<file path="src/rtl/lc3b_types.sv">
// Shared types for the hazard/forwarding unit: register id, scoreboard entry,
// forwarding-select constants and the stall FSM state encoding.
package lc3b_types;

  typedef logic [2:0] lc3b_reg;

  typedef struct packed {
    logic    valid;
    lc3b_reg dr;
    logic    dr_needed;
    logic    is_load;
  } sb_entry_t;

  localparam int FWD_REGFILE = 0;
  localparam int FWD_EXMEM   = 1;
  localparam int FWD_MEMWB   = 2;

  typedef enum logic [1:0] {
    ST_RUN    = 2'd0,
    ST_LSTALL = 2'd1,
    ST_FREEZE = 2'd2
  } hfu_state_e;

endpackage

</file>
<file path="src/rtl/hazard_forward_unit_if.sv">
// ID-stage operand bundle presented to the hazard/forwarding unit.
interface hazard_forward_unit_if #(
  parameter int NUM_SRC = 3
) ();
  logic                                  id_valid;
  lc3b_types::lc3b_reg [NUM_SRC-1:0]     id_sr;
  logic                [NUM_SRC-1:0]     id_sr_needed;
  lc3b_types::lc3b_reg                   id_dr;
  logic                                  id_dr_needed;
  logic                                  id_is_load;

  modport master (
    output id_valid, id_sr, id_sr_needed, id_dr, id_dr_needed, id_is_load
  );
  modport slave (
    input  id_valid, id_sr, id_sr_needed, id_dr, id_dr_needed, id_is_load
  );
endinterface

</file>
<file path="src/rtl/src_hazard_check.sv">
// One source-operand channel: finds the youngest in-flight producer of sr and
// reports the forwarding select it implies and whether it is a load-use hazard.
module src_hazard_check
  import lc3b_types::*;
#(
  parameter int STAGES   = 3,
  parameter int LOAD_LAT = 1,
  parameter int SEL_W    = $clog2(STAGES+1)
) (
  input  sb_entry_t [STAGES-1:0] sb,
  input  lc3b_reg                sr,
  input  logic                   sr_needed,
  output logic [SEL_W-1:0]       fwd_nxt,
  output logic                   load_use
);

  // Walk oldest to youngest so the youngest match is the one that sticks.
  always_comb begin
    fwd_nxt  = SEL_W'(FWD_REGFILE);
    load_use = 1'b0;
    for (int k = STAGES-1; k >= 0; k--) begin
      if (sr_needed && sb[k].valid && sb[k].dr_needed && (sb[k].dr == sr)) begin
        load_use = sb[k].is_load && (k < LOAD_LAT);
        fwd_nxt  = (k + 1 <= STAGES - 1) ? SEL_W'(k + 1) : SEL_W'(FWD_REGFILE);
      end
    end
  end

endmodule

</file>
<file path="src/rtl/hazard_forward_unit.sv">
// LC-3b load-use stall and operand-forwarding control with a producer scoreboard.
// Optional HAZARD_PERF_EN adds saturating stall_count / fwd_count outputs.
module hazard_forward_unit
  import lc3b_types::*;
#(
  parameter  int NUM_SRC  = 3,
  parameter  int STAGES   = 3,
  parameter  int LOAD_LAT = 1,
  localparam int SEL_W    = $clog2(STAGES+1)
) (
  input  logic                          clk,
  input  logic                          rst,
  hazard_forward_unit_if.slave          id,
  input  logic                          pipe_advance,
  input  logic                          flush,
  output logic [NUM_SRC-1:0][SEL_W-1:0] fwd_sel,
  output logic                          stall_id,
  output logic [1:0]                    state
`ifdef HAZARD_PERF_EN
  ,
  output logic [15:0]                   stall_count,
  output logic [15:0]                   fwd_count
`endif
);

  sb_entry_t [STAGES-1:0]        sb_q, sb_d;
  logic [NUM_SRC-1:0][SEL_W-1:0] fwd_sel_q, fwd_sel_d;
  logic [NUM_SRC-1:0][SEL_W-1:0] fwd_nxt;
  logic [NUM_SRC-1:0]            load_use;
  hfu_state_e                    state_q, state_d;
  logic                          issue;
  sb_entry_t                     id_entry;

  for (genvar i = 0; i < NUM_SRC; i++) begin : g_src
    src_hazard_check #(
      .STAGES  (STAGES),
      .LOAD_LAT(LOAD_LAT),
      .SEL_W   (SEL_W)
    ) u_chk (
      .sb       (sb_q),
      .sr       (id.id_sr[i]),
      .sr_needed(id.id_sr_needed[i]),
      .fwd_nxt  (fwd_nxt[i]),
      .load_use (load_use[i])
    );
  end

  // Flush wins over stall: a squashed ID instruction never holds the front end.
  assign stall_id = id.id_valid & ~flush & (|load_use);
  assign issue    = id.id_valid & ~stall_id & ~flush;

  always_comb begin
    id_entry.valid     = 1'b1;
    id_entry.dr        = id.id_dr;
    id_entry.dr_needed = id.id_dr_needed;
    id_entry.is_load   = id.id_is_load;
  end

  always_comb begin
    sb_d      = sb_q;
    fwd_sel_d = fwd_sel_q;
    if (pipe_advance) begin
      for (int k = STAGES-1; k > 0; k--) sb_d[k] = sb_q[k-1];
      sb_d[0]   = issue ? id_entry : '0;
      fwd_sel_d = issue ? fwd_nxt : '0;
    end else if (flush) begin
      // Frozen pipe: only the EX occupant is squashed, older stages hold.
      sb_d[0].valid = 1'b0;
      fwd_sel_d     = '0;
    end
  end

  always_comb begin
    state_d = state_q;
    if (!pipe_advance)  state_d = ST_FREEZE;
    else if (stall_id)  state_d = ST_LSTALL;
    else                state_d = ST_RUN;
  end

  always_ff @(posedge clk) begin
    if (rst) begin
      sb_q      <= '0;
      fwd_sel_q <= '0;
      state_q   <= ST_RUN;
    end else begin
      sb_q      <= sb_d;
      fwd_sel_q <= fwd_sel_d;
      state_q   <= state_d;
    end
  end

  assign fwd_sel = fwd_sel_q;
  assign state   = state_q;

`ifdef HAZARD_PERF_EN
  logic [15:0] stall_count_q, stall_count_d;
  logic [15:0] fwd_count_q, fwd_count_d;

  always_comb begin
    stall_count_d = stall_count_q;
    fwd_count_d   = fwd_count_q;
    if (pipe_advance && stall_id && (stall_count_q != 16'hFFFF))
      stall_count_d = stall_count_q + 16'd1;
    if (pipe_advance && (|fwd_sel_d) && (fwd_count_q != 16'hFFFF))
      fwd_count_d = fwd_count_q + 16'd1;
  end

  always_ff @(posedge clk) begin
    if (rst) begin
      stall_count_q <= '0;
      fwd_count_q   <= '0;
    end else begin
      stall_count_q <= stall_count_d;
      fwd_count_q   <= fwd_count_d;
    end
  end

  assign stall_count = stall_count_q;
  assign fwd_count   = fwd_count_q;
`endif

endmodule

</file>
<file path="src/flat_wrapper.sv">
// flat-port wrapper written by rule: the top's interface ports become plain ports
module hazard_forward_unit_flat import lc3b_types::*;
#(
  parameter  int NUM_SRC  = 3,
  parameter  int STAGES   = 3,
  parameter  int LOAD_LAT = 1,
  localparam int SEL_W    = $clog2(STAGES+1)
)
  (clk, rst, pipe_advance, flush, fwd_sel, stall_id, state, id_id_valid, id_id_sr, id_id_sr_needed, id_id_dr, id_id_dr_needed, id_id_is_load);
  hazard_forward_unit_if #(.NUM_SRC(NUM_SRC)) id_i ();
  input  logic clk;
  input  logic rst;
  input  logic pipe_advance;
  input  logic flush;
  output logic [NUM_SRC-1:0][SEL_W-1:0] fwd_sel;
  output logic stall_id;
  output logic [1:0] state;
  input wire logic [$bits(id_i.id_valid)-1:0] id_id_valid;
  input wire logic [$bits(id_i.id_sr)-1:0] id_id_sr;
  input wire logic [$bits(id_i.id_sr_needed)-1:0] id_id_sr_needed;
  input wire logic [$bits(id_i.id_dr)-1:0] id_id_dr;
  input wire logic [$bits(id_i.id_dr_needed)-1:0] id_id_dr_needed;
  input wire logic [$bits(id_i.id_is_load)-1:0] id_id_is_load;
  assign id_i.id_valid = id_id_valid;
  assign id_i.id_sr = id_id_sr;
  assign id_i.id_sr_needed = id_id_sr_needed;
  assign id_i.id_dr = id_id_dr;
  assign id_i.id_dr_needed = id_id_dr_needed;
  assign id_i.id_is_load = id_id_is_load;
  hazard_forward_unit #(.NUM_SRC(NUM_SRC), .STAGES(STAGES), .LOAD_LAT(LOAD_LAT)) u_core (.clk(clk), .rst(rst), .id(id_i), .pipe_advance(pipe_advance), .flush(flush), .fwd_sel(fwd_sel), .stall_id(stall_id), .state(state));
endmodule
</file>
<file path="config.mk">
export PLATFORM = ihp-sg13g2
export DESIGN_NAME = hazard_forward_unit_flat
export DESIGN_NICKNAME = d
export VERILOG_FILES = /design/src/rtl/lc3b_types.sv /design/src/rtl/hazard_forward_unit_if.sv /design/src/rtl/src_hazard_check.sv /design/src/rtl/hazard_forward_unit.sv /design/src/flat_wrapper.sv
export SDC_FILE = /design/constraint.sdc
export NUM_CORES = 1
export LEC_CHECK = 0
export ABC_AREA = 1
export BUFFER_PORTS_ARGS = -buffer_cell sg13g2_buf_4
export CAP_MARGIN = 30
export CORE_AREA = 20 20 83 86
export DETAILED_ROUTE_END_ITERATION = 8
export DIE_AREA = 0 0 103 106
export PLACE_DENSITY = 0.76
export SYNTH_ARGS = -nofsm -noshare
export SYNTH_HDL_FRONTEND = slang
export SYNTH_SLANG_ARGS = --single-unit
</file>
<file path="constraint.sdc">
create_clock -name clk -period 1.5 [get_ports clk]
set_clock_uncertainty 0.2 [all_clocks]
set_input_delay 0.225 -clock clk [delete_from_list [all_inputs] [get_ports clk]]
set_output_delay 0.225 -clock clk [all_outputs]
set_load 0.01 [all_outputs]
</file>
<file path="ihp-sg13g2_excerpts/config.mk">
# Some lines of ihp-sg13g2/config.mk
# A value set with ?= is a default, which the design's own settings replace.
export DONT_USE_CELLS += \
sg13g2_lgcp_1 \
sg13g2_sighold \
sg13g2_slgcp_1 \
sg13g2_dfrbp_2
export IO_PLACER_V ?= Metal2
export IO_PLACER_H ?= Metal3
export MIN_ROUTING_LAYER    ?= Metal2
export MAX_ROUTING_LAYER    ?= Metal5
</file>
<file path="ihp-sg13g2_excerpts/tech.lef">
# Some lines of ihp-sg13g2/lef/sg13g2_tech.lef
LAYER Metal2
  TYPE ROUTING ;
  DIRECTION VERTICAL ;
  PITCH 0.48 ;
  WIDTH 0.20 ;
END Metal2
LAYER Metal3
  TYPE ROUTING ;
  DIRECTION HORIZONTAL ;
  PITCH 0.42 ;
  WIDTH 0.20 ;
END Metal3
LAYER Metal4
  TYPE ROUTING ;
  DIRECTION VERTICAL ;
  PITCH 0.48 ;
  WIDTH 0.20 ;
END Metal4
LAYER Metal5
  TYPE ROUTING ;
  DIRECTION HORIZONTAL ;
  PITCH 0.42 ;
  WIDTH 0.20 ;
END Metal5
# Some lines of ihp-sg13g2/lef/sg13g2_stdcell.lef
SITE CoreSite
  CLASS CORE ;
  SIZE 0.48 BY 3.78 ;
END CoreSite
</file>
<file path="ihp-sg13g2_excerpts/setRC.tcl">
# Some lines of ihp-sg13g2/setRC.tcl
# kohm/um and pF/um, for estimates until the routed wires are extracted.
set_layer_rc -layer Metal2 -resistance 2.53519E-03 -capacitance 1.69121E-04
set_layer_rc -layer Metal3 -resistance 1.54329E-03 -capacitance 1.82832E-04
set_layer_rc -layer Metal4 -resistance 6.31424E-04 -capacitance 1.66454E-04
set_layer_rc -layer Metal5 -resistance 6.84051E-04 -capacitance 8.57431E-05
set_wire_rc -signal -resistance 2.07259E-03 -capacitance 1.73072E-04
set_wire_rc -clock -resistance 2.48603E-03 -capacitance 1.44812E-04
</file>
<file path="ihp-sg13g2_excerpts/cells.lib">
/* Parts of the Liberty data used for synthesis and timing (excerpt, values as in the source).
   Cells: for some kinds of gate, the type with the most total area after synthesis of the first
   run. It also covers part of the worst setup path after layout of the first run. Some of that
   path's arcs have their delay table, in full. Other cells, attributes and tables are omitted. */
/* ihp-sg13g2/lib/sg13g2_stdcell_typ_1p20V_25C.lib */
library (sg13g2_stdcell_typ_1p20V_25C) {
  delay_model : table_lookup;
  capacitive_load_unit (1,pf);
  leakage_power_unit : "1pW";
  time_unit : "1ns";
  voltage_unit : "1V";
  nom_temperature : 25;
  nom_voltage : 1.2;
  operating_conditions (sg13g2_stdcell_typ_1p20V_25C) {
    process : 1;
    temperature : 25;
    voltage : 1.2;
  }
  lu_table_template (TIMING_DELAY_7x7ds1) {
    variable_1 : input_net_transition;
    variable_2 : total_output_net_capacitance;
  }
  cell (sg13g2_buf_4) {
    area : 14.5152;
    pin (X) {
      direction : "output";
      function : "A";
      max_capacitance : 1.2;
      timing () {
        related_pin : "A";
        timing_sense : positive_unate;
        timing_type : combinational;
        cell_rise (TIMING_DELAY_7x7ds1) {
          index_1 ("0.0186, 0.0966, 0.174, 0.3294, 0.6408, 1.263, 2.5074");
          index_2 ("0.001, 0.0936, 0.156, 0.2592, 0.432, 0.72, 1.2");
          values ( \
            "0.0708627, 0.146472, 0.190494, 0.262318, 0.382614, 0.582578, 0.915767", \
            "0.112562, 0.189354, 0.233147, 0.305124, 0.425221, 0.625319, 0.958699", \
            "0.142069, 0.221334, 0.264958, 0.336668, 0.456993, 0.657009, 0.989728", \
            "0.186016, 0.270647, 0.313167, 0.384914, 0.504516, 0.704125, 1.03711", \
            "0.250398, 0.343617, 0.387176, 0.458528, 0.576566, 0.774763, 1.10751", \
            "0.343592, 0.452729, 0.497676, 0.567669, 0.685707, 0.882699, 1.21466", \
            "0.476174, 0.609273, 0.659483, 0.731131, 0.84833, 1.04444, 1.3752" \
          );
        }
      }
    }
    pin (A) {
      direction : "input";
      capacitance : 0.00370215;
    }
  }
  cell (sg13g2_dfrbpq_1) {
    area : 48.9888;
    cell_leakage_power : 510.516;
    pin (Q) {
      direction : "output";
      function : "IQ";
      max_capacitance : 0.3;
    }
    pin (CLK) {
      direction : "input";
      capacitance : 0.00276968;
    }
    pin (D) {
      direction : "input";
      capacitance : 0.00141962;
    }
    pin (RESET_B) {
      direction : "input";
      capacitance : 0.00508666;
    }
    ff (IQ,IQN) {
      clear : "RESET_B'";
      clocked_on : "CLK";
      next_state : "D";
    }
  }
  cell (sg13g2_nand2_1) {
    area : 7.2576;
    cell_leakage_power : 81.2456;
    pin (Y) {
      direction : "output";
      function : "!(A*B)";
      max_capacitance : 0.3;
    }
    pin (A) {
      direction : "input";
      capacitance : 0.00288593;
    }
    pin (B) {
      direction : "input";
      capacitance : 0.00297812;
    }
  }
  cell (sg13g2_nand3_1) {
    area : 9.072;
    pin (Y) {
      direction : "output";
      function : "!(A*B*C)";
      max_capacitance : 0.3;
      timing () {
        related_pin : "B";
        timing_sense : negative_unate;
        timing_type : combinational;
        cell_rise (TIMING_DELAY_7x7ds1) {
          index_1 ("0.0186, 0.0966, 0.174, 0.3294, 0.6408, 1.263, 2.5074");
          index_2 ("0.001, 0.0234, 0.039, 0.0648, 0.108, 0.18, 0.3");
          values ( \
            "0.0295372, 0.0930953, 0.136422, 0.208544, 0.327595, 0.527243, 0.85908", \
            "0.057047, 0.136423, 0.18092, 0.252667, 0.372284, 0.571684, 0.903882", \
            "0.0721303, 0.171405, 0.220565, 0.294749, 0.414805, 0.614123, 0.946171", \
            "0.0919035, 0.226326, 0.287454, 0.373062, 0.500542, 0.702267, 1.03455", \
            "0.116275, 0.306293, 0.388494, 0.499949, 0.652717, 0.873069, 1.21365", \
            "0.142293, 0.409546, 0.527117, 0.676919, 0.880621, 1.15463, 1.53984", \
            "0.164137, 0.535143, 0.703779, 0.922972, 1.20536, 1.57533, 2.06682" \
          );
        }
      }
    }
    pin (A) {
      direction : "input";
      capacitance : 0.00287977;
    }
    pin (B) {
      direction : "input";
      capacitance : 0.00300949;
    }
    pin (C) {
      direction : "input";
      capacitance : 0.00297917;
    }
  }
  cell (sg13g2_nor2_1) {
    area : 7.2576;
    cell_leakage_power : 82.9235;
    pin (Y) {
      direction : "output";
      function : "!(A+B)";
      max_capacitance : 0.3;
    }
    pin (A) {
      direction : "input";
      capacitance : 0.00304068;
    }
    pin (B) {
      direction : "input";
      capacitance : 0.00291906;
    }
  }
  cell (sg13g2_nor3_2) {
    area : 16.3296;
    pin (Y) {
      direction : "output";
      function : "!(A+B+C)";
      max_capacitance : 0.6;
      timing () {
        related_pin : "C";
        timing_sense : negative_unate;
        timing_type : combinational;
        cell_rise (TIMING_DELAY_7x7ds1) {
          index_1 ("0.0186, 0.0966, 0.174, 0.3294, 0.6408, 1.263, 2.5074");
          index_2 ("0.001, 0.0468, 0.078, 0.1296, 0.216, 0.36, 0.6");
          values ( \
            "0.0462979, 0.253526, 0.390759, 0.617562, 0.997037, 1.62928, 2.68308", \
            "0.0695274, 0.282839, 0.420789, 0.648393, 1.02916, 1.66096, 2.71514", \
            "0.0837911, 0.313448, 0.451341, 0.678827, 1.05892, 1.69223, 2.74592", \
            "0.103388, 0.372808, 0.514885, 0.74282, 1.1224, 1.75539, 2.80949", \
            "0.131708, 0.469908, 0.631673, 0.872589, 1.25616, 1.88833, 2.94145", \
            "0.171893, 0.606864, 0.806901, 1.08925, 1.50625, 2.1514, 3.20189", \
            "0.229713, 0.794729, 1.05377, 1.40776, 1.91268, 2.63493, 3.73142" \
          );
        }
      }
    }
    pin (A) {
      direction : "input";
      capacitance : 0.00575969;
    }
    pin (B) {
      direction : "input";
      capacitance : 0.0057518;
    }
    pin (C) {
      direction : "input";
      capacitance : 0.00557185;
    }
  }
  cell (sg13g2_xor2_1) {
    area : 14.5152;
    cell_leakage_power : 184.817;
    pin (X) {
      direction : "output";
      function : "(A^B)";
      max_capacitance : 0.3;
    }
    pin (A) {
      direction : "input";
      capacitance : 0.00574527;
    }
    pin (B) {
      direction : "input";
      capacitance : 0.00513561;
    }
  }
}
</file>
# After elaboration in Yosys (flattened, before gate mapping)

Cells that the tools add are included.

Word-level logic and storage cells: 63
Output and inout bits: 9
Register bits after elaboration: 19
Input port bits: 22

Eq/ne operators: 6
Bitwise operators: 7
Multiplexer cells: 17
Reduce and logical (&&, ||, !) cells: 21

Operator list:

| kind                | number |
|---|---|
| two-way mux 6 bit   | 4 |
| equality test 3 bit | 6 |
| logical AND 1 bit   | 18 |
| two-way mux 2 bit   | 7 |
| two-way mux 1 bit   | 6 |
| AND 1 bit           | 4 |
| inverter 1 bit      | 3 |
| OR reduction 3 bit  | 1 |
| nonzero test 2 bit  | 1 |
| OR reduction 2 bit  | 1 |

# Logic depth before layout (Yosys ltp)

Gate-level depths: netlist of the first run.

Word-level depth: 11
Mapped depth: 7
Gate-level depth less buffers: 7

# By module

From an unflattened synthesis of the first run, not the netlist that was laid out.

Cells, all modules: 167
Area total of the unflattened synthesis: 2,665.3 µm²

Modules (own cells, without submodules):

| module              | seq. area each (µm²) | cells each | area each (µm²) | times used |
|---|---|---|---|---|
| hazard_forward_unit | 1,273.7              | 113        | 2,077.5         | 1 |
| src_hazard_check    | 0.0                  | 18         | 196.0           | 3 |

# Least setup slack after synthesis of the first run

Ideal clock, no wire load.

Path kind: register -> register
Start: reg u_core.sb_q[4] (netlist bit)
End: reg u_core.state_q[0], in the netlist u_core.state[0]
Required time: 1.174 ns
Arrival time: 0.830 ns
Buffers on the path: 0
Setup time: 0.126 ns
Setup slack: 0.344 ns
Cell stages (with the launch flop): 8
Clock period less this slack: 1.156 ns
Cells stage by stage: dfrbpq_1 > xor2_1 > nor2_1 > nand2_1 > nand3_1 > nand2_2 > nor3_2 > nor2b_1

Word-level cells in the longest chain between the ends: 6
Elaborated cells on any way between the ends: 12
Classes of those cells: eq/ne: 3; mux: 4; bitwise: 1; reduce/logical: 4

Ends and longest elaborated chain:

| item                     | RTL line                  | source |
|---|---|---|
| start: declaration       | hazard_forward_unit.sv:26 | `sb_entry_t [STAGES-1:0] sb_q, sb_d;` |
| start signal: assignment | hazard_forward_unit.sv:82 | `sb_q <= '0;` |
| start signal: assignment | hazard_forward_unit.sv:86 | `sb_q <= sb_d;` |
| equality test 3 bit      | src_hazard_check.sv:22    | `if (sr_needed && sb[k].valid && sb[k].dr_needed && (sb[k].dr == sr)) begin` |
| logical AND 1 bit        | src_hazard_check.sv:22    |  |
| two-way mux 1 bit        | src_hazard_check.sv:22    |  |
| OR reduction 3 bit (*)   | hazard_forward_unit.sv:49 | `assign stall_id = id.id_valid & ~flush & (\|load_use);` |
| AND 1 bit (*)            | hazard_forward_unit.sv:49 |  |
| via stall_id             | flat_wrapper.sv:16        | `output logic stall_id;` |
| two-way mux 1 bit (*)    | hazard_forward_unit.sv:76 | `else if (stall_id) state_d = ST_LSTALL;` |
| end signal: assignment   | hazard_forward_unit.sv:88 | `state_q <= state_d;` |
| end: declaration         | hazard_forward_unit.sv:30 | `hfu_state_e state_q, state_d;` |

The timed path passes the listed nets; every way through them passes the cells marked *.
A chain may end at the register's enable or synchronous reset.

# Worst setup path in the final report of the first run

Start: reg u_core.sb_q[2] (netlist bit)
End: out stall_id

Word-level cells in the longest chain between the ends: 5
Elaborated cells on any way between the ends: 11
Classes of those cells: eq/ne: 3; mux: 3; bitwise: 1; reduce/logical: 4

Ends and longest elaborated chain:

| item                   | RTL line |
|---|---|
| equality test 3 bit    | src_hazard_check.sv:22 |
| logical AND 1 bit      | src_hazard_check.sv:22 |
| two-way mux 1 bit      | src_hazard_check.sv:22 |
| OR reduction 3 bit (*) | hazard_forward_unit.sv:49 |
| AND 1 bit (*)          | hazard_forward_unit.sv:49 |
| end: declaration       | flat_wrapper.sv:16 |

Every way passes the cells marked *; elsewhere a longest branch is shown, timed or not.

# The excerpt's cells in the synthesized netlist of the first run

Instances and area:

| library cell                 | number | area of all instances (µm²) |
|---|---|---|
| dfrbpq_1                     | 19     | 930.8 |
| nand2_1                      | 27     | 196.0 |
| xor2_1                       | 13     | 188.7 |
| nor2_1                       | 14     | 101.6 |
| nand3_1                      | 10     | 90.7 |
| nor3_2                       | 2      | 32.7 |
| types not in the excerpt (9) | 43     | 377.4 |
| total                        | 128    | 1,917.8 |

# Cell delays on the worst setup path of the routed design of the first run

Extracted parasitics: loads include the wires, and delays are computed at the effective capacitance, not at the whole load.

Path kind: register -> output
Clock arrival at the launching flip-flop: 0.1925 ns

Arc by arc:

| library cell | arc      | edge in and out | wire delay to the input (ns) | input slew (ns) | load (pF) | cell delay (ns) |
|---|---|---|---|---|---|---|
| dfrbpq_2     | CLK to Q | rise to fall    | 0.0000                       | 0.0588          | 0.0327    | 0.2291 |
| xor2_1       | A to X   | fall to fall    | 0.0003                       | 0.0625          | 0.0107    | 0.1309 |
| nor2_2       | B to Y   | fall to rise    | 0.0001                       | 0.0830          | 0.0084    | 0.0742 |
| nand2_1      | A to Y   | rise to fall    | 0.0001                       | 0.0610          | 0.0061    | 0.0660 |
| nand3_1      | B to Y   | fall to rise    | 0.0000                       | 0.0517          | 0.0068    | 0.0592 |
| nand2_2      | A to Y   | rise to fall    | 0.0000                       | 0.0531          | 0.0096    | 0.0575 |
| nor3_2       | C to Y   | fall to rise    | 0.0001                       | 0.0448          | 0.0097    | 0.0938 |
| buf_4        | A to X   | rise to rise    | 0.0001                       | 0.0966          | 0.0132    | 0.1226 |

Arrival time: 1.0271 ns
Required time: 1.0750 ns
Setup slack: 0.0479 ns

==> flow_metrics.env, run 1 <==
export IMPL_seq_area_frac_synth=0.485
export IMPL_fin_crit_sh=0.968
export IMPL_critPathKind="reg2out"
export IMPL_firstDrtPassIters=4
export IMPL_cts_tree="built"
export IMPL_rows=16
export IMPL_yosys_warnings=1
export IMPL_required_ns=1.07
export IMPL_ant_nets=0
export IMPL_p_leak_nw=85.0
export IMPL_worstSkewPairLatency_ns=0.19
export IMPL_htree_levels=2
export IMPL_place_ws_ns=0.130
export IMPL_power_density_nw_per_um2=365
export IMPL_cts_root_buf="buf_2"
export IMPL_die_w_um=103
export IMPL_endpoint_kind="output port"
export IMPL_relSlewSlack=0.901
export IMPL_grt_max_degree=8
export IMPL_rrSetupSlack_ns=0.15
export IMPL_drv_fanout=0
export IMPL_grt_pass1_vias=987
export IMPL_synthTopCellsByArea="dfrbpq_1, nand2_1, xor2_1, nor2_1, nand3_1"
export IMPL_setup_worst_path_start_class="flip-flop"
export IMPL_fin_crit_ns=1.45
export IMPL_numCtsBuffers=5
export IMPL_vias=933
export IMPL_whs_endpoint="u_core.sb_q[2]"
export IMPL_antenna_cells=0
export IMPL_reg2reg_from="u_core.sb_q[2]"
export IMPL_reg2regPathDepth=8
export IMPL_dieArea_sq_um=10900
export IMPL_outcome="complete, no violations"
export IMPL_wl_per_cell_um=20.6
export IMPL_pin_count=31
export IMPL_start_util=0.508
export IMPL_yosysMostFrequentCell="nand2_1"
export IMPL_arrival_ns=1.03
export IMPL_yosys_area_top_type="dfrbpq_1"
export IMPL_syn_area_per_cell_sq_um=15.0
export IMPL_ys_flop_type="dfrbpq_1"
export IMPL_syn2layout_area_growth_pct=36.5
export IMPL_cp_max_fo=5
export IMPL_drive_above_1_share=0.243
export IMPL_maxSlewViolCount=0
export IMPL_power_total_w=0.000956
export IMPL_clkSinkCount=19
export IMPL_clkTransAtPathRegs_ns=0.06
export IMPL_ys_ff_latch=19
export IMPL_worstMarginPinSlew_ns=0.248
export IMPL_portBuffers=30
export IMPL_die_h_um=106
export IMPL_grt_usage=0.0546
export IMPL_netlist_instances=128
export IMPL_cap_violations=0
export IMPL_synth_top_cell_area_share=0.485
export IMPL_nets=212
export IMPL_tap_cells=0
export IMPL_drcViolationCount=0
export IMPL_synth_cell_types=15
export IMPL_routed_wl_um=3890
export IMPL_finalSetupViolations=0
export IMPL_synth_common_cells="nand2_1, dfrbpq_1, nor2_1, xor2_1, inv_1"
export IMPL_rsz0062_at_grt="yes"
export IMPL_core_sq_um=3770
export IMPL_hold_viol=0
export IMPL_antenna_found_initial=0
export IMPL_setup_ws_ns=0.0479
export IMPL_via_per_inst=4.94
export IMPL_r2r_end="u_core.sb_q[3]"
export IMPL_hold_start="id_id_dr[0]"
export IMPL_whs_path_depth=3
export IMPL_gp_congestion=0.543
export IMPL_cts_buffer_depth=2
export IMPL_dr_first_iter_drc_count=61
export IMPL_grt_ovfl_total=0
export IMPL_timing_hold_ws_ns=0.0126
export IMPL_grt_pass1_wl_um=6340
export IMPL_dp_hpwl_um=3140
export IMPL_min_path_type="in2reg"
export IMPL_synth_area_sq_um=1920
export IMPL_max_freq_ghz=0.689
export IMPL_ir_worst_vdd_v=0.00399
-- worst max-delay path: stages (launching register included) --
cell and delay (ns):
dfrbpq_2 0.23, xor2_1 0.13, nor2_2 0.07, nand2_1 0.07, nand3_1 0.06, nand2_2 0.06
nor3_2 0.09, buf_4 0.12
-- power by group --
part,switching [W],internal [W]
logic,0.0000385,0.0000461
registers,0.00000506,0.000690
clock network,0.000107,0.0000682
total,0.000151,0.000805
-- final cells by class --
class | instances | area (sq um)
sequential | 19 | 940
timing repair buffer | 39 | 521
inverter | 12 | 65.3
fill | 197 | 1160
multi-input combinational | 94 | 904
clock inverter | 1 | 5.44
clock buffer | 5 | 45.4
tie | 19 | 138
-- cell families after synthesis --
family	synth area share
flops	0.485
simple gates	0.253
buf+inv	0.0416
compound gates	0.0804
other cells	0.00378
xor+xnor	0.136
-- per-layer routing --
metal,up-vias,part of all wire,global-route usage,wire [um]
Metal1,530,-,-,-
Metal2,393,0.56,0.151,2170
Metal3,10,0.43,0.0787,1670
Metal4,0,0.015,0,58
Metal5,-,0,0,0
-- how the worst max path moves through the flow --
stage,to,slack [ns],from
after detailed placement,u_core.sb_q[3],0.13,id_id_sr[3]
after CTS,stall_id,0.007,u_core.sb_q[4]
after global placement,u_core.sb_q[3],0.17,id_id_sr[2]
after global routing,stall_id,-0.05,u_core.sb_q[1]
final,stall_id,0.05,u_core.sb_q[2]
after floorplan,u_core.state[0],0.34,u_core.sb_q[4]
-- through the flow --
stage	utilization	cell area, sq um	cells	setup TNS [ns]
floorplan	-	2050	146	0
global placement	0.661	2490	177	0
detailed placement	0.661	2490	177	0
CTS	0.683	2580	185	0
global route	0.694	2620	189	-0.0476
finish	0.694	2620	189	0
-- placed cells by master, fill, tap and decap left out --
cell,count
nor2b_1,1
buf_2,6
tiehi,19
inv_1,13
nor2_1,13
dfrbpq_1,14
o21ai_1,10
buf_4,30
dfrbpq_2,5
nand2_1,27
nor3_2,2
a21oi_1,7
nor2_2,1
nand2_2,2
buf_1,6
xnor2_1,5
nand3_1,10
nand4_1,3
xor2_1,13
dlygate4sd3_1,2
-- sequential cells by signal, summed over array words and instances (netlist names) --
signal	count
u_core.state	2
u_core.fwd_sel	6
u_core.sb_q	11
-- what timing repair did --
action / CTS / global route
hold buffers: 2 / 0
resized for setup: 1 / 5
hold endpoints to repair: 3 / 0
setup endpoints to repair: 1 / 1
setup buffers: 0 / 4
pin swaps: 0 / 1
No activity file was read; power rests on OpenSTA's default activity.
==> run 2, diff against run 1 <==
--- a/config.mk
+++ b/config.mk
@@ -12,6 +12,7 @@
 export DETAILED_ROUTE_END_ITERATION = 8
 export DIE_AREA = 0 0 103 106
 export PLACE_DENSITY = 0.76
+export RECOVER_POWER = 50
 export SYNTH_ARGS = -nofsm -noshare
 export SYNTH_HDL_FRONTEND = slang
 export SYNTH_SLANG_ARGS = --single-unit
==> run 2 against run 1 <==
Worst setup slack worse by 0.0018 ns. Worst hold slack hardly changed. Die area is the same. Critical path depth unchanged. Wire length down 0.13%. Sequential share of layout area is 0.30 points higher. Register-to-register slack is essentially flat. First-iteration DRC count is 1.6% higher. Global-route usage unchanged.
==> flow_metrics.env, run 2 (same netlist as run 1, synthesis figures left out) <==
export IMPL_power_density_nw_per_um2=368
export IMPL_pin_count=31
export IMPL_min_path_type="in2reg"
export IMPL_p_leak_nw=84.3
export IMPL_gp_congestion=0.543
export IMPL_clkPwrFrac=0.184
export IMPL_max_freq_ghz=0.688
export IMPL_timing_hold_ws_ns=0.0125
export IMPL_rows=16
export IMPL_arrival_ns=1.03
export IMPL_dp_hpwl_um=3140
export IMPL_fin_crit_ns=1.45
export IMPL_pwr_share_comb=0.087
export IMPL_rsz0062_at_grt="yes"
export IMPL_routed_wl_um=3890
export IMPL_numCtsBuffers=5
export IMPL_dieArea_sq_um=10900
export IMPL_largest_register="u_core.sb_q"
export IMPL_cap_violations=0
export IMPL_antenna_found_initial=0
export IMPL_grt_ovfl_total=0
export IMPL_endpoint_kind="output port"
export IMPL_drcViolationCount=0
export IMPL_worstMarginPinSlew_ns=0.243
export IMPL_worstSkewPairLatency_ns=0.19
export IMPL_via_per_inst=4.97
export IMPL_wl_metal3_um=1660
export IMPL_ant_nets=0
export IMPL_postPlaceCellArea_sq_um=2490
export IMPL_swShare=0.158
export IMPL_grt_max_degree=8
export IMPL_nets=212
export IMPL_fin_crit_sh=0.969
export IMPL_critPathKind="reg2out"
export IMPL_drv_fanout=0
export IMPL_ir_worst_vdd_v=0.00358
export IMPL_grt_pass1_wl_um=6340
export IMPL_core_sq_um=3770
export IMPL_wl_per_cell_um=20.6
export IMPL_grt_pass1_vias=987
export IMPL_final_common_cell="nand2_1"
export IMPL_largest_reg_flops=11
export IMPL_setup_ws_ns=0.0461
export IMPL_grt_usage=0.0546
export IMPL_finalSetupViolations=0
export IMPL_utilization=0.688
export IMPL_clkTransAtPathRegs_ns=0.06
export IMPL_htree_levels=2
export IMPL_cts_buffer_depth=2
export IMPL_top_layer="Metal4"
export IMPL_start_util=0.508
export IMPL_firstDrtPassIters=4
export IMPL_die_w_um=103
export IMPL_antenna_cells=0
export IMPL_outcome="complete, no violations"
export IMPL_wl_metal4_um=44
export IMPL_die_h_um=106
export IMPL_setup_worst_path_start_class="flip-flop"
export IMPL_layout_common_cells="nand2_1, buf_4, tiehi, dfrbpq_1"
export IMPL_setup_tns_ns=0
export IMPL_metal2_length_um=2180
export IMPL_syn2layout_area_growth_pct=35.4
export IMPL_cts_root_buf="buf_2"
export IMPL_maxSlewViolCount=0
export IMPL_cts_tree="built"
export IMPL_dr_first_iter_drc_count=62
export IMPL_tap_cells=0
export IMPL_switchingPower_w=0.000151
export IMPL_portBuffers=30
export IMPL_hold_viol=0
export IMPL_required_ns=1.07
export IMPL_cp_max_fo=5
export IMPL_vias=939
export IMPL_drive_above_1_share=0.196
export IMPL_place_ws_ns=0.130
export IMPL_relSlewSlack=0.903
export IMPL_clkSinkCount=19
export IMPL_fin_area_sq_um=2600
export IMPL_p_int_w=0.000804
export IMPL_seq_power_share=0.729
## run 2: final timing paths
kind / slack [ns] / cells after the start / end / startpoint
worst min register to register: 0.10 / 2 / u_core.sb_q[7] / u_core.sb_q[7]
worst max register to register: 0.15 / 8 / u_core.sb_q[3] / u_core.sb_q[2]
worst min-delay path: 0.01 / 3 / u_core.sb_q[2] / id_id_dr[0]
worst max-delay path: 0.05 / 7 / stall_id / u_core.sb_q[2]
## run 2: power groups by stage
| stage | clock (W) | combinational (W) | sequential, W |
|---|---|---|---|
| finish | 0.000176 | 0.0000835 | 0.000695 |
| global route | 0.000203 | 0.0000924 | 0.000694 |
| CTS | 0.000183 | 0.0000825 | 0.000694 |
| detailed placement | 0 | 0.0000788 | 0.000706 |
| global placement | 0 | 0.0000776 | 0.000705 |
| floorplan | 0 | 0.0000349 | 0.000704 |
## run 2: metrics by stage
stage / total power (W) / std cells
after floorplan: 0.000739 / 146
final: 0.000954 / 189
after global placement: 0.000783 / 177
after detailed placement: 0.000784 / 177
after global routing: 0.000989 / 189
after CTS: 0.000959 / 185
## run 2: final cells by class
type / instances / area (sq um)
clock buffer: 5 / 45.4
clock inverter: 1 / 5.44
fill: 200 / 1180
inverter: 12 / 65.3
multi-input combinational: 94 / 904
sequential: 19 / 940
tie: 19 / 138
timing repair buffer: 39 / 499
## run 2: repair_timing
action / CTS / global route
cloned: 0 / 0
setup endpoints to repair: 1 / 1
setup buffers: 0 / 4
pin swaps: 0 / 1
resized for setup: 1 / 5
hold buffers: 2 / 0
hold endpoints to repair: 3 / 0
## run 2: critical path: stages, from the launching register on
cell and delay [ns]:
dfrbpq_2 0.23, xor2_1 0.11, nor2_1 0.07, nand2_1 0.09, nand3_1 0.06, nand2_2 0.06
nor3_2 0.09, buf_4 0.12
## run 2: metal layers
layer | vias up | track usage
Metal1 | 529 | -
Metal2 | 400 | 0.151
Metal3 | 10 | 0.0787
Metal4 | 0 | 0
Metal5 | - | 0
==> run 3, diff against run 2 <==
--- a/config.mk
+++ b/config.mk
@@ -13,6 +13,8 @@
 export DIE_AREA = 0 0 103 106
 export PLACE_DENSITY = 0.76
 export RECOVER_POWER = 50
+export SETUP_SLACK_MARGIN = 0.15
+export SLEW_MARGIN = 40
 export SYNTH_ARGS = -nofsm -noshare
 export SYNTH_HDL_FRONTEND = slang
 export SYNTH_SLANG_ARGS = --single-unit
==> constraint.sdc (replaced) <==
create_clock -name clk -period 1.5 [get_ports clk]
set_clock_uncertainty 0.2 [all_clocks]
set_input_delay 0.225 -clock clk [delete_from_list [all_inputs] [get_ports clk]]
set_output_delay 0.225 -clock clk [all_outputs]
set_load 0.005 [all_outputs]
==> run 3 against run 2 <==
Utilization down 0.29 points. Worst setup slack better by 0.011 ns. Combinational power down 0.6%. Clock power about the same. Largest power group unchanged. Non-clock buffer count down 2. Highest routed layer unchanged. Sequential share of layout area up 0.15 points. Cell area down 0.42%. Worst hold slack worse by 0.0015 ns. Die area unchanged. Global-route usage down 0.19 points. Critical endpoint unchanged. Count of clock-buffer cells in the layout unchanged. Wire length down 3.1%. Largest cell class unchanged.
==> flow_metrics.env, run 3 (same netlist as run 1, synthesis figures left out) <==
export IMPL_max_freq_ghz=0.693
export IMPL_arrival_ns=1.02
export IMPL_min_path_type="in2reg"
export IMPL_grt_pass1_wl_um=6130
export IMPL_ant_nets=0
export IMPL_worstMarginPinSlew_ns=0.259
export IMPL_numCtsBuffers=5
export IMPL_start_util=0.508
export IMPL_largest_reg_flops=11
export IMPL_crit_path_max_incr_delay_ns=0.23
export IMPL_antenna_found_initial=0
export IMPL_wl_per_cell_um=20.1
export IMPL_grt_busiest_layer="Metal2"
export IMPL_critPathKind="reg2out"
export IMPL_rsz0062_at_grt="yes"
export IMPL_ir_worst_vdd_v=0.00470
export IMPL_via_per_inst=4.83
export IMPL_drcViolationCount=0
export IMPL_fill_cells=205
export IMPL_grt_use_metal3=0.0793
export IMPL_routed_wl_um=3760
export IMPL_crit_slowest_cell="dfrbpq_2"
export IMPL_rows=16
export IMPL_tap_cells=0
export IMPL_pin_count=31
export IMPL_cts_buffer_depth=2
export IMPL_power_density_nw_per_um2=370
export IMPL_largest_register="u_core.sb_q"
export IMPL_syn2layout_area_growth_pct=34.8
export IMPL_drv_fanout=0
export IMPL_die_w_um=103
export IMPL_setup_tns_ns=0
export IMPL_finalSetupViolations=0
export IMPL_dp_hpwl_um=3060
export IMPL_rrSetupSlack_ns=0.15
export IMPL_fin_area_sq_um=2590
export IMPL_hold_start="id_id_dr_needed"
export IMPL_core_sq_um=3770
export IMPL_outcome="complete, no violations"
export IMPL_hold_viol=0
export IMPL_cts_root_buf="buf_2"
export IMPL_final_common_cell="nand2_1"
export IMPL_whs_endpoint="u_core.sb_q[1]"
export IMPL_gr_usage_metal2=0.140
export IMPL_multiInputGateArea_sq_um=900
export IMPL_portBuffers=30
export IMPL_cap_violations=0
export IMPL_reg2reg_from="u_core.sb_q[2]"
export IMPL_antenna_cells=0
export IMPL_path_buf_inv=1
export IMPL_dieArea_sq_um=10900
export IMPL_crit_chain="xor2_1 > nor2_1 > nand2_1 > nand3_1 > nand2_2 > nor3_2 > buf_4"
export IMPL_path_depth=7
export IMPL_grt_usage=0.0527
export IMPL_endpoint_kind="output port"
export IMPL_postPlaceCellArea_sq_um=2490
export IMPL_drive_above_1_share=0.193
export IMPL_seqCellArea_sq_um=940
export IMPL_grt_ovfl_total=0
export IMPL_gp_congestion=0.532
export IMPL_vias=903
export IMPL_fin_crit_ns=1.44
export IMPL_nets=210
export IMPL_relSlewSlack=0.897
export IMPL_utilization=0.685
export IMPL_firstDrtPassIters=4
export IMPL_setup_worst_path_start_class="flip-flop"
export IMPL_r2r_end="u_core.sb_q[0]"
export IMPL_whs_path_depth=3
export IMPL_cts_tree="built"
export IMPL_clkTransAtPathRegs_ns=0.05
export IMPL_cp_max_fo=5
export IMPL_die_h_um=106
export IMPL_p_leak_nw=85.3
export IMPL_worstSkewPairLatency_ns=0.20
export IMPL_maxSlewViolCount=0
export IMPL_crit_family="simple AND/OR/NAND/NOR gates"
export IMPL_metal4_usage=0.000460
export IMPL_dr_first_iter_drc_count=47
export IMPL_reg2regPathDepth=8
export IMPL_htree_levels=2
export IMPL_fin_crit_sh=0.962
export IMPL_grt_max_degree=8
export IMPL_required_ns=1.07
export IMPL_clkSinkCount=19
export IMPL_layout_common_cells="nand2_1, buf_4, tiehi, nor2_1, dfrbpq_1"
export IMPL_grt_pass1_vias=973
[run 3: cell types whose count changed in the layout (fill, tap and decap cells not counted), sizes merged]
| cell | before | now |
|---|---|---|
| dlygate4sd2 | 6 | 7 |
| buf | 36 | 33 |
[run 3: metal layers]
metal   share of wire  wire, um
Metal5              0         0
Metal3           0.42      1560
Metal4          0.018        66
Metal2           0.57      2130
[run 3: worst register-to-register path, stage delays in order, from the launching register on]
cell and delay [ns]:
dfrbpq_2 0.24, xor2_1 0.14, nor2_1 0.06, nand2_1 0.05, nand3_1 0.10, nand2_2 0.06, buf_1 0.15, nand2_2 0.14
o21ai_1 0.10
[run 3: final cells by class]
class                           instances  area share
Sequential cell                        19       0.364
Multi-Input combinational cell         94       0.348
Timing Repair Buffer                   37       0.190
Tie cell                               19      0.0533
Inverter                               12      0.0253
Clock buffer                            5      0.0175
Clock inverter                          1     0.00211
[run 3: where the power goes]
part	switching, W	internal, W	total (W)
logic	0.0000380	0.0000449	0.0000830
registers	0.00000482	0.000690	0.000695
clock network	0.000111	0.0000683	0.000179
total	0.000154	0.000803	0.000957
[run 3: how the worst max path moves through the flow]
stage	to	start
6_report	stall_id	u_core.sb_q[2]
5_1_grt	stall_id	u_core.sb_q[2]
4_1_cts	stall_id	u_core.sb_q[2]
3_5_place_dp	stall_id	id_id_sr_needed[0]
3_3_place_gp	stall_id	id_id_sr[2]
2_1_floorplan	u_core.state[0]	u_core.sb_q[4]
[run 3: timing repair]
| item | CTS | global route |
|---|---|---|
| endpoints found under the setup margin | 1 | 13 |
| pin swaps | 0 | 0 |
| hold buffers | 1 | 1 |
| endpoints found under the hold margin | 2 | 1 |
| resized for setup | 5 | 0 |
| gates cloned | 0 | 0 |
| setup buffers | 3 | 0 |
[run 3: metrics by stage]
step                power, W  std cells  hold slack, ns  setup slack [ns]
floorplan           0.000739        146          0.0666             0.376
global placement    0.000782        176          0.0804             0.159
detailed placement  0.000784        176          0.0945             0.141
CTS                 0.000957        186         0.00651            0.0762
global route        0.000985        187        0.000464           -0.0219
finish              0.000957        187          0.0110            0.0566
